`src/rtl/alu_pkg.sv`:
```
// Shared op encodings and FSM states for the bit-serial ALU sequencer.
// Consumed by bit_serial_alu_ctrl; optional OVERFLOW_DETECT_EN lives in the top.
package alu_pkg;

  localparam logic [2:0] OP_AND = 3'b000;
  localparam logic [2:0] OP_OR  = 3'b001;
  localparam logic [2:0] OP_ADD = 3'b010;
  localparam logic [2:0] OP_SUB = 3'b110;
  localparam logic [2:0] OP_SLT = 3'b111;

  typedef enum logic [1:0] {
    S_IDLE = 2'b00,
    S_RUN  = 2'b01,
    S_DONE = 2'b10
  } state_t;

endpackage

```
`src/rtl/bit_serial_alu_ctrl_slice.sv`:
```
// OneBitALU: single ALU bit slice (AND/OR/ADD/LESS with optional b invert).
// Shared by the bit-serial sequencer, one bit per clock.
module OneBitALU (
  input  logic       a,
  input  logic       b,
  input  logic       cin,
  input  logic       less,
  input  logic [2:0] op,
  output logic       result,
  output logic       cout,
  output logic       set,
  output logic       g,
  output logic       p
);

  logic bb;
  logic sum;

  assign bb   = op[2] ? ~b : b;
  assign sum  = a ^ bb ^ cin;
  assign cout = (a & bb) | (a & cin) | (bb & cin);
  assign set  = sum;
  assign g    = a & bb;
  assign p    = a | bb;

  always_comb begin
    result = 1'b0;
    unique case (op[1:0])
      2'b00:   result = a & bb;
      2'b01:   result = a | bb;
      2'b10:   result = sum;
      default: result = less;
    endcase
  end

endmodule

```
`src/rtl/bit_serial_alu_ctrl.sv`:
```
// Bit-serial ALU sequencer: WIDTH-bit op through one OneBitALU, LSB first.
// Define OVERFLOW_DETECT_EN to add the overflow port and overflow-corrected SLT.
module bit_serial_alu_ctrl
  import alu_pkg::*;
#(
  parameter  int WIDTH = 32,
  localparam int CNT_W = $clog2(WIDTH)
) (
  input  logic             clk,
  input  logic             rst_n,
  input  logic             start,
  input  logic [WIDTH-1:0] a,
  input  logic [WIDTH-1:0] b,
  input  logic [2:0]       op,
  output logic             busy,
  output logic             done,
  output logic [WIDTH-1:0] result,
  output logic             cout,
`ifdef OVERFLOW_DETECT_EN
  output logic             zero,
  output logic             overflow
`else
  output logic             zero
`endif
);

  state_t state, state_nx;

  logic [WIDTH-1:0] a_q, b_q, sh_q, fin;
  logic [2:0]       op_q;
  logic [CNT_W-1:0] idx;
  logic             carry, set_q, last;
  logic             s_res, s_cout, s_set, slt_bit;
  logic             g_unused, p_unused;

  OneBitALU u_slice (
    .a      (a_q[idx]),
    .b      (b_q[idx]),
    .cin    (carry),
    .less   (1'b0),
    .op     (op_q),
    .result (s_res),
    .cout   (s_cout),
    .set    (s_set),
    .g      (g_unused),
    .p      (p_unused)
  );

  assign last = (idx == CNT_W'(WIDTH-1));
  assign busy = (state != S_IDLE);

`ifdef OVERFLOW_DETECT_EN
  // signed compare stays correct when a-b overflows
  assign slt_bit = set_q ^ overflow;
`else
  assign slt_bit = set_q;
`endif

  assign fin = (op_q[1:0] == 2'b11) ?
               {{(WIDTH-1){1'b0}}, slt_bit} : sh_q;

  always_comb begin
    state_nx = state;
    unique case (state)
      S_IDLE:  if (start) state_nx = S_RUN;
      S_RUN:   if (last) state_nx = S_DONE;
      S_DONE:  state_nx = S_IDLE;
      default: state_nx = S_IDLE;
    endcase
  end

  always_ff @(posedge clk or negedge rst_n) begin
    if (!rst_n) state <= S_IDLE;
    else        state <= state_nx;
  end

  always_ff @(posedge clk or negedge rst_n) begin
    if (!rst_n) begin
      a_q    <= '0;
      b_q    <= '0;
      op_q   <= '0;
      sh_q   <= '0;
      idx    <= '0;
      carry  <= 1'b0;
      set_q  <= 1'b0;
      done   <= 1'b0;
      result <= '0;
      cout   <= 1'b0;
      zero   <= 1'b0;
`ifdef OVERFLOW_DETECT_EN
      overflow <= 1'b0;
`endif
    end else begin
      done <= (state == S_DONE);
      unique case (state)
        S_IDLE: begin
          if (start) begin
            a_q   <= a;
            b_q   <= b;
            op_q  <= op;
            carry <= op[2];
            idx   <= '0;
          end
        end
        S_RUN: begin
          sh_q[idx] <= s_res;
          carry     <= s_cout;
          if (last) begin
            set_q <= s_set;
            cout  <= op_q[1] & s_cout;
`ifdef OVERFLOW_DETECT_EN
            overflow <= op_q[1] & (carry ^ s_cout);
`endif
          end else begin
            idx <= idx + 1'b1;
          end
        end
        S_DONE: begin
          result <= fin;
          zero   <= ~|fin;
        end
        default: ;
      endcase
    end
  end

endmodule

```
`config.mk`:
```
export PLATFORM = ihp-sg13g2
export DESIGN_NAME = bit_serial_alu_ctrl
export DESIGN_NICKNAME = d
export VERILOG_FILES = /design/src/rtl/alu_pkg.sv /design/src/rtl/bit_serial_alu_ctrl_slice.sv /design/src/rtl/bit_serial_alu_ctrl.sv
export SDC_FILE = /design/constraint.sdc
export NUM_CORES = 1
export LEC_CHECK = 0
export ABC_AREA = 1
export BUFFER_PORTS_ARGS = -buffer_cell sg13g2_buf_2
export CORE_UTILIZATION = 30
export CTS_BUF_LIST = sg13g2_buf_4 sg13g2_buf_8
export CTS_CLUSTER_DIAMETER = 150
export DETAILED_ROUTE_END_ITERATION = 6
export GPL_TIMING_DRIVEN = 0
export MAX_ROUTING_LAYER = Metal4
export PLACE_DENSITY = 0.55
export SYNTH_ARGS = -nofsm -noshare
export SYNTH_HDL_FRONTEND = slang
export SYNTH_SLANG_ARGS = --single-unit
```
`constraint.sdc`:
```
create_clock -name clk -period 1.7 [get_ports clk]
set_input_delay 0.34 -clock clk [delete_from_list [all_inputs] [get_ports clk]]
set_output_delay 0.34 -clock clk [all_outputs]
set_load 0.01 [all_outputs]
```
# After elaboration in Yosys (flattened, before gate mapping)
# Cells that the tools add are included.
# totals
register_bits	143
in_bits	70
output_inout_bits	36
elab_cells	64
# classes
n_addsub	1
magnitude_cmp	2
eq_ne	9
muxes	18
n_bitwise	10
reduce_logical	12
# ops
cell	count
$bwmux W32	1
$mux W32	1
$reduce_or A32 Y1	1
$bmux W1 S5	2
$mux W5	2
$pmux W5 S2	1
$reduce_and A2 Y1	4
$eq A2 B2 Y1 const B	3
$lt A5 B6 Y1 const B	1
$ne A2 B2 Y1 const B	3
$add A5 B1 Y5 const B	1
$demux W1 S5	1
$eq A5 B5 Y1 const B	1
$ge A5 B1 Y1 const B	1
$mux W1	5
$and A1 B1 Y1	4
$eq A2 B1 Y1 const B	2
$logic_not A2 Y1	2
$mux W2	2
$pmux W2 S2	1
$reduce_bool A2 Y1	2
$or A1 B1 Y1	3
$pmux W1 S3	1
$reduce_and A3 Y1	1
other kinds (5)	6

# Logic depth before layout (Yosys ltp)
# Gate-level depths: netlist (run 1).
# logic_depth
word_depth	8
depth_mapped	19
mapped_depth_nobuf	17

# By module
# Synthesis (run 1) repeated with hierarchy kept, for this count alone.
# unflattened
cells_unflattened	693
area_unflattened_um2	12239.9
# by_module_without_submodules
module	n_inst	cells_per_inst	area_per_inst_um2	seq_area_each_um2
bit_serial_alu_ctrl	1	668	12045.7	7005.4
OneBitALU	1	25	194.1	0.0

# Worst setup path after synthesis (run 1)
# No wires, ideal clock.
# synth_timing
kind	register to register
startpoint	register idx[0]
endpoint	register sh_q[30]
setup_time_ns	0.120
arrival_ns	1.336
required_time_ns	1.580
setup_slack_ns	0.243
path_stages_with_launch	18
path_buffers	3
synth_period_minus_slack_ns	1.457
cell_sequence	dfrbpq_1 -> buf_16 -> nor2_2 -> buf_8 -> nand2_2 -> nand2_2 -> nor2_2 -> nor2b_2 -> nor2_2 -> nand2_2 -> nor2_2 -> xnor2_1 -> nand2_2 -> nand3_1 -> nand2_2 -> buf_8 -> nand3_1 -> nand2_1
# synth_via
elab_chain_cells	8
word_cells_on_any_way	17
classes_between	order compare: 2; mux: 9; bitwise: 5; reduce/logical: 1
# synth_rtl
element	line	rtl
start, declared	bit_serial_alu_ctrl.sv:31	logic [CNT_W-1:0] idx;
start signal, assigned	bit_serial_alu_ctrl.sv:115	idx <= idx + 1'b1;
$bmux W1 S5	bit_serial_alu_ctrl.sv:38	.b (b_q[idx]),
$mux W1 (implied by the code)	bit_serial_alu_ctrl.sv:38	
$not A1 Y1	bit_serial_alu_ctrl_slice.sv:19	assign bb = op[2] ? ~b : b;
$mux W1	bit_serial_alu_ctrl_slice.sv:19	
$xor A1 B1 Y1 (2 in series)	bit_serial_alu_ctrl_slice.sv:20	assign sum = a ^ bb ^ cin;
$pmux W1 S3	bit_serial_alu_ctrl_slice.sv:28	unique case (op[1:0])
$bwmux W32 (*)	bit_serial_alu_ctrl.sv:106	sh_q[idx] <= s_res;
end signal, assigned by index	bit_serial_alu_ctrl.sv:106	
end, declared	bit_serial_alu_ctrl.sv:29	logic [WIDTH-1:0] a_q, b_q, sh_q, fin;
# Mark *: on every way between the ends. The rest lies on a longest branch, timed or not. The select of a mux whose other input is x is not followed.
# A chain may end at the register's enable or synchronous reset.

# Final worst setup path (run 1)
# layout_timing
startpoint	register idx[0]
endpoint	register sh_q[27]
# Same word-level chain as after synthesis.

==> results.yml, run 1 <==
status:
  status: "complete, but fails checks"
  violations: "fanout limit, setup timing"
timing:
  final_hold_viol_count: 0
  fin_tns_setup_ps: -2910
  drv_fanout: 1
  fin_skew_ps: 5.26
  maxSlewViolCount: 0
  min_period_ps: 1810
  period_share_pct: 106
  setup_viol: 31
  fmax_mhz: 553
  max-slew-margin-rel_pct: 89.2
  fin_ws_ps: -109
  rsz0062_at_grt: "yes"
  worstMarginPinSlew_ps: 271
grt:
  grt_antenna_before_repair: 0
  grt_max_degree: 17
  first_global_vias: 6322
  grt_pass1_wl_um: 44000
  overflow: 0
  track_usage_pct: 9.10
clock_tree:
  clockBufferDepth: 3
  clkTransAtPathRegs_ps: 30
  cts_buffers: 49
  htreeDepth: 5
  cts-root-buf: "buf_8"
  clkSinkCount: 143
  cts_tree: "built"
  clock_latency_ps: 300
  postCtsHoldBufs: 0
finish:
  drive_above_1_share_pct: 31.4
  final_common_cell: "dfrbpq_1"
  areaGrowthSynthToFinish_pct: 25.6
  final_cell_mix: "dfrbpq_1 (139), buf_2 (116), nand2_1 (106), nor2_1 (85), buf_1 (85)"
  n_antenna_cell: 0
  nets: 1069
  n_fill_cell: 2691
power_and_ir_drop:
  power_uw: 16900
  power_frac_clock_pct: 19.1
  peakVddDrop_mv: 13.8
  netSwitchingFraction_pct: 27.8
  p_int_uw: 12200
  power_frac_seq_pct: 42.3
  powerDensity_mw_per_mm2: 1040
  comb_power_share_pct: 38.6
  cellLeakagePower_uw: 1.74
  switchingPower_uw: 4700
synthesis:
  synthesis.nets: 818
  syn_area_mm2: 0.0130
  synth_warnings: 1
  ys.flop_type: "dfrbpq_1"
  ys_seq_area_share_pct: 53.9
  ys_ff_latch: 143
  yosysUniqueCellTypes: 28
  avgSynthCellArea_um2: 17.4
  synth_cells: 748
route:
  vias: 5786
  postRouteAntennaNets: 0
  drt_pre_antenna_iters: 4
  vias_per_cell: 5.72
  drc_errors: 0
  wl_per_cell_um: 28.8
  wirelength_um: 29200
  drtIter0Drc: 201
critical_path:
  crit_fanout: 8
  crit_path_start_kind: "flip-flop"
  r2r_start: "idx[0]"
  r2r_slack_ps: -110
  worstPathRequired_ps: 1880
  r2r_end: "sh_q[27]"
  worst-setup-path-type: "reg2reg"
  crit_path_end_kind: "flip-flop"
  cp.arrival_ps: 1990
  r2r_cells: 19
placement:
  dp_hpwl_um: 22300
  port-buffer-count: 105
  place.gp.congestion: 0.619
die:
  start_util_pct: 30.6
  core-area_mm2: 0.0424
  dieArea_mm2: 0.0591
  die_w_um: 243
  pin_count: 106
  die_h_um: 243
  tap_cells: 0
  rows: 54
min_path:
  hold_path_class: "in2reg"
  whs_path_depth: 3
  whs_endpoint: "a_q[1]"
  min_from: "a[1]"
job:
  maxCapViolCount: 0
[how the worst max path moves through the flow]
stage	start	end	slack [ps]	depth (start not counted)
floorplan	idx[0]	sh_q[30]	240	17
global route	idx[1]	sh_q[26]	-260	19
global placement	rst_n	a_q[15]	-760	1
finish	idx[0]	sh_q[27]	-110	19
detailed placement	idx[0]	sh_q[5]	-580	19
CTS	idx[0]	sh_q[27]	-160	19
[cell families after synthesis]
logic type	synth area share [%]
compound gates	7.18
mux	7.12
simple gates	24.4
flops	53.9
buf+inv	7.18
xor+xnor	0.223
[registers in the layout, summed over array words and instances, names as in the netlist]
register / flops
a_q: 32
b_q: 32
result: 32
sh_q: 32
idx: 5
op_q: 3
state: 2
carry: 1
cout: 1
done: 1
set_q: 1
zero: 1
[synth_stat cells, types with 2 or more instances]
cell type,number,area [um2]
buf_1,20,145
nor2b_2,7,88.9
mux2_1,51,925
inv_2,7,50.8
nand2_2,41,446
o21ai_1,66,599
nand2_1,112,813
nand3_1,55,499
nand4_1,7,76.2
nor2_1,86,624
nor2b_1,12,109
buf_8,10,236
nor3_1,2,18.1
buf_4,5,72.6
inv_1,34,185
buf_16,3,136
xnor2_1,2,29.0
dfrbpq_1,143,7010
nor3_2,7,114
nor2_2,33,359
inv_4,5,54.4
a21oi_1,34,308
[worst max-delay path, stage by stage (launching register included)]
cell and delay [ps]:
dfrbpq_2 200, buf_16 90, nor2_2 40, buf_8 80
buf_8 90, nand2_2 40, nand2_2 50, nor2_2 90
nor2_2 50, nor2_2 50, nand2_2 50, nor2_2 110
xnor2_1 190, nand2_2 90, nand3_1 60, nand2_2 140
buf_8 120, buf_8 70, nand3_1 50, nand2_1 50
[power groups by stage]
stage / clock network (uW) / logic [uW] / registers (uW)
after floorplan: 0 / 3550 / 7090
after global placement: 0 / 4880 / 7180
after detailed placement: 0 / 5170 / 7180
after CTS: 3270 / 6380 / 7160
after global routing: 3440 / 7080 / 7270
final: 3240 / 6520 / 7150
[timing repair]
item / CTS / global route
setup buffers: 16 / 12
endpoints found under the setup margin: 42 / 53
gates resized for setup: 64 / 13
pin swaps: 20 / 17
hold endpoints to repair: 0 / 0
[stage by stage]
stage	util (%)	setup WS (ps)	hold slack [ps]	cells	area [um2]
after floorplan	-	243	274	748	13000
after global placement	32.9	-760	288	853	13900
after detailed placement	34.0	-583	288	921	14400
after CTS	38.2	-158	187	1001	16200
after global routing	38.5	-263	187	1012	16300
final	38.5	-109	208	1012	16300
[per-layer routing]
metal	vias up	track usage, %	wire (um)
Metal3	53	11.2	13600
Metal5	-	-	0
Metal2	2639	15.5	15300
Metal1	3094	-	-
Metal4	0	0	228
[layout make-up]
type	instances	area (um2)	area share, %
multi-input cells	519	5100	31.2
clock buffers	49	1160	7.08
clock inverters	15	81.6	0.500
plain buffers	38	590	3.61
flip-flops and latches	143	7010	42.9
repair buffers	200	2040	12.5
inverters	48	347	2.12
Power figures use the tool's default switching activity.
==> inputs of run 2 (changes only) <==
--- a/config.mk
+++ b/config.mk
@@ -7,13 +7,15 @@
 export LEC_CHECK = 0
 export ABC_AREA = 1
 export BUFFER_PORTS_ARGS = -buffer_cell sg13g2_buf_2
+export CELL_PAD_IN_SITES_DETAIL_PLACEMENT = 0
+export CELL_PAD_IN_SITES_GLOBAL_PLACEMENT = 1
 export CORE_UTILIZATION = 30
 export CTS_BUF_LIST = sg13g2_buf_4 sg13g2_buf_8
 export CTS_CLUSTER_DIAMETER = 150
 export DETAILED_ROUTE_END_ITERATION = 6
 export GPL_TIMING_DRIVEN = 0
 export MAX_ROUTING_LAYER = Metal4
-export PLACE_DENSITY = 0.55
+export PLACE_DENSITY = 0.63
 export SYNTH_ARGS = -nofsm -noshare
 export SYNTH_HDL_FRONTEND = slang
 export SYNTH_SLANG_ARGS = --single-unit
==> results.yml, run 2 (synthesis results as in run 1) <==
timing:
  holdWs_ps: 204
  final_hold_viol_count: 0
  period_share_pct: 106
  max-slew-margin-rel_pct: 89.3
  rsz0062_at_grt: "yes"
  fmax_mhz: 553
  min_period_ps: 1810
  drv_fanout: 1
  maxSlewViolCount: 0
  worstMarginPinSlew_ps: 267
  setup_viol: 31
  fin_skew_ps: 5.84
  fin_tns_setup_ps: -2710
  fin_ws_ps: -107
power_and_ir_drop:
  switchingPower_uw: 4710
  comb_power_share_pct: 38.7
  netSwitchingFraction_pct: 27.7
  peakVddDrop_mv: 11.4
  cellLeakagePower_uw: 1.73
  power_frac_seq_pct: 42.1
  p_int_uw: 12300
  power_frac_clock_pct: 19.2
  powerDensity_mw_per_mm2: 1040
clock_tree:
  clkTransAtPathRegs_ps: 30
  clockBufferDepth: 3
  clkSinkCount: 143
  htreeDepth: 5
  clock_latency_ps: 300
  cts-root-buf: "buf_8"
  cts_buffers: 49
  cts_tree: "built"
status:
  status: "complete, but fails checks"
  violations: "fanout limit, setup timing"
finish:
  design_area_mm2: 0.0163
  final_cell_mix: "dfrbpq_1 (139), buf_2 (116), nand2_1 (103), nor2_1 (84), buf_1 (80)"
  multi_input_area_mm2: 0.00512
  register_area_mm2: 0.00701
  drive_above_1_share_pct: 32.0
  final_common_cell: "dfrbpq_1"
  areaGrowthSynthToFinish_pct: 25.6
  fin_util_pct: 38.5
  n_fill_cell: 2729
  nets: 1063
  n_antenna_cell: 0
die:
  die_w_um: 243
  tap_cells: 0
  die_h_um: 243
  start_util_pct: 30.6
  core-area_mm2: 0.0424
  pin_count: 106
  dieArea_mm2: 0.0591
  rows: 54
route:
  drc_errors: 0
  drt_pre_antenna_iters: 4
  vias_per_cell: 5.68
  drtIter0Drc: 214
  wl_per_cell_um: 28.9
  wirelength_um: 29100
  postRouteAntennaNets: 0
  vias: 5717
critical_path:
  crit_buf_inv: 5
  path_cells: "buf_16 > buf_16 > buf_16 > nor2_2 > nand2_2 > nand2_2 > nor2_2 > nor2_2 > nor2_2 > nand2_2 > nor2_2 > xnor2_1 > nand2_2 > nand3_1 > nand2_2 > buf_8 > buf_16 > nand3_1 > nand2_1"
  worstPathRequired_ps: 1880
  crit_path_end_kind: "flip-flop"
  cp.arrival_ps: 1990
  crit_family: "simple AND/OR/NAND/NOR gates"
  cpPeakStageDelay_ps: 200
  worst-setup-path-type: "reg2reg"
  crit_fanout: 8
  crit_path_start_kind: "flip-flop"
  slowest_stage: "dfrbpq_2"
grt:
  grt_max_degree: 17
  first_global_vias: 6443
  overflow: 0
  track_usage_pct: 9.15
  grt_pass1_wl_um: 43900
  grt_antenna_before_repair: 0
placement:
  place_area_mm2: 0.0145
  port-buffer-count: 105
  place.gp.congestion: 0.644
  dp_hpwl_um: 22600
job:
  maxCapViolCount: 0
min_path:
  hold_path_class: "in2reg"
==> run 2: metal layers <==
metal / vias up / wire (um) / global-route usage [%]
Metal5: - / 0 / -
Metal4: 0 / 378 / 0
Metal3: 45 / 14300 / 11.9
Metal2: 2584 / 14500 / 14.8
Metal1: 3088 / - / -
==> run 2: layout make-up <==
type / count / share of cell area [%]
multi-input combinational: 519 / 31.4
clock buffer: 49 / 7.08
sequential: 143 / 43.0
buffer: 38 / 3.61
clock inverter: 15 / 0.500
inverter: 48 / 2.13
timing repair buffer: 194 / 12.4
==> run 2: worst paths after layout <==
| check | startpoint | endpoint | slack (ps) | cells after the start |
|---|---|---|---|---|
| worst min-delay path | a[1] | a_q[1] | 200 | 3 |
| worst max-delay path | idx[0] | sh_q[11] | -110 | 19 |
| worst max register to register | idx[0] | sh_q[11] | -110 | 19 |
| max in group asynchronous | rst_n | b_q[4] | 350 | 6 |
| worst min register to register | sh_q[26] | sh_q[26] | 290 | 2 |
| min in group asynchronous | rst_n | zero | 550 | 3 |
==> run 2: power groups by stage <==
stage	sequential [uW]	combinational, uW	clock [uW]
after CTS	7160	6450	3290
after floorplan	7090	3550	0
after global placement	7180	4900	0
after detailed placement	7190	5160	0
after global routing	7270	7160	3460
final	7150	6570	3260
==> run 2: worst min-delay path, stage by stage <==
cell     delay (ps)
buf_2            60
nand2_1          40
o21ai_1          40
==> run 2: what timing repair did <==
item	in CTS	in global routing
pin swaps	25	21
hold buffers	0	0
resized for setup	62	22
setup endpoints to repair	58	59
setup buffers	21	4
==> run 2: per-stage QoR <==
stage | power, uW | setup WS, ps | std cells
after floorplan | 10600 | 243 | 748
after global placement | 12100 | -742 | 853
after detailed placement | 12300 | -618 | 923
after CTS | 16900 | -165 | 1008
after global routing | 17900 | -258 | 1006
final | 17000 | -107 | 1006
==> inputs of run 3 (changes only) <==
--- a/config.mk
+++ b/config.mk
@@ -15,7 +15,7 @@
 export DETAILED_ROUTE_END_ITERATION = 6
 export GPL_TIMING_DRIVEN = 0
 export MAX_ROUTING_LAYER = Metal4
-export PLACE_DENSITY = 0.63
+export PLACE_DENSITY = 0.58
 export SYNTH_ARGS = -nofsm -noshare
 export SYNTH_HDL_FRONTEND = slang
 export SYNTH_SLANG_ARGS = --single-unit
==> results.yml, run 3 (synthesis results as in run 1) <==
finish:
  final_cell_mix: "dfrbpq_1 (139), buf_2 (117), nand2_1 (99), nor2_1 (84), buf_1 (84)"
  n_antenna_cell: 0
  areaGrowthSynthToFinish_pct: 26.1
  n_fill_cell: 2706
  nets: 1068
  drive_above_1_share_pct: 32.1
  fin_util_pct: 38.6
  final_common_cell: "dfrbpq_1"
clock_tree:
  clock_latency_ps: 300
  cts_tree: "built"
  clkSinkCount: 143
  htreeDepth: 5
  cts-root-buf: "buf_8"
  cts_buffers: 49
  clockBufferDepth: 3
  clkTransAtPathRegs_ps: 20
  postCtsHoldBufs: 0
die:
  dieArea_mm2: 0.0591
  start_util_pct: 30.6
  die_w_um: 243
  pin_count: 106
  rows: 54
  tap_cells: 0
  core-area_mm2: 0.0424
  die_h_um: 243
status:
  violations: "fanout limit, setup timing"
  status: "complete, but fails checks"
placement:
  place.gp.congestion: 0.651
  place_ws_ps: -609
  port-buffer-count: 105
  dp_hpwl_um: 22600
grt:
  track_usage_pct: 9.24
  overflow: 0
  grt_pass1_wl_um: 44200
  first_global_vias: 6345
  grt_antenna_before_repair: 0
  grt_max_degree: 17
route:
  wl_per_cell_um: 29.1
  drtIter0Drc: 196
  wl_metal3_um: 14700
  routed.top_layer: "Metal4"
  drt_pre_antenna_iters: 4
  wirelength_um: 29400
  vias: 5679
  postRouteAntennaNets: 0
  wl_metal2_um: 14500
  drc_errors: 0
  vias_per_cell: 5.62
  wl_metal4_um: 190
timing:
  fmax_mhz: 550
  drv_fanout: 1
  final_hold_viol_count: 0
  max-slew-margin-rel_pct: 85.7
  maxSlewViolCount: 0
  period_share_pct: 107
  rsz0062_at_grt: "yes"
  min_period_ps: 1820
  setup_viol: 32
  fin_ws_ps: -118
  worstMarginPinSlew_ps: 358
  fin_skew_ps: 6.48
critical_path:
  cpPeakStageDelay_ps: 200
  crit_path_end_kind: "flip-flop"
  worst-setup-path-type: "reg2reg"
  path_cells: "buf_16 > inv_16 > buf_16 > nand2_2 > buf_8 > nor2_2 > nor2_2 > a21oi_2 > nor2_2 > nand2_2 > nor2_2 > xnor2_1 > nand2_2 > nand3_1 > nand2_2 > buf_8 > buf_16 > nand3_1 > nand2_1"
  cp.arrival_ps: 2000
  crit_path_start_kind: "flip-flop"
  slowest_stage: "dfrbpq_2"
  worstPathRequired_ps: 1880
  crit_fanout: 8
power_and_ir_drop:
  powerDensity_mw_per_mm2: 1040
  cellLeakagePower_uw: 1.73
  peakVddDrop_mv: 21.3
min_path:
  hold_path_class: "in2reg"
job:
  maxCapViolCount: 0
## run 3: final timing paths
path | cells past startpoint | slack, ps | endpoint | from
setup / recovery | 19 | -120 | sh_q[6] | idx[0]
hold / removal | 3 | 200 | op_q[1] | op[1]
setup reg to reg | 19 | -120 | sh_q[6] | idx[0]
hold reg to reg | 2 | 290 | result[27] | result[27]
max in group asynchronous | 6 | 350 | result[10] | rst_n
min in group asynchronous | 3 | 570 | sh_q[8] | rst_n
## run 3: timing repair
item                       CTS  global route
pin swaps                   23            23
setup buffers               16             9
resized for setup           57            26
setup endpoints to repair   59            59
## run 3: layout make-up
type	instances	area [um2]	area share [%]
Clock buffer	49	1160	7.05
Buffer	38	590	3.60
Inverter	48	347	2.11
Clock inverter	15	81.6	0.498
Timing Repair Buffer	199	2080	12.7
Multi-Input combinational cell	519	5120	31.3
Sequential cell	143	7010	42.8
## run 3: layer usage
| metal | global-route usage, % | vias up |
|---|---|---|
| Metal1 | - | 3085 |
| Metal2 | 14.5 | 2564 |
| Metal3 | 12.4 | 30 |
| Metal4 | 0 | 0 |
| Metal5 | - | - |
## run 3: worst max-delay path, delay by kind of cell, from the launching register on
kind	cells	cell delay, ps
buf+inv	6	480
simple gates	11	740
compound gates	1	90
flops	1	200
xor+xnor	1	190
## run 3: through the flow
stage / instance area [um2] / std cells / power [uW] / hold WS (ps) / TNS [ps]
after global placement: 13900 / 853 / 12100 / 287 / -100400
after floorplan: 13000 / 748 / 10600 / 274 / 0
final: 16400 / 1011 / 17000 / 203 / -2850
after detailed placement: 14500 / 923 / 12400 / 286 / -23730
after CTS: 16200 / 1003 / 16900 / 181 / -3950
after global routing: 16400 / 1011 / 17900 / 174 / -6970
## run 3: power breakdown
| part | internal, uW | total, uW | switching [uW] |
|---|---|---|---|
| clock | 2130 | 3260 | 1120 |
| combinational | 3510 | 6600 | 3090 |
| sequential | 6620 | 7130 | 502 |
| total | 12300 | 17000 | 4720 |
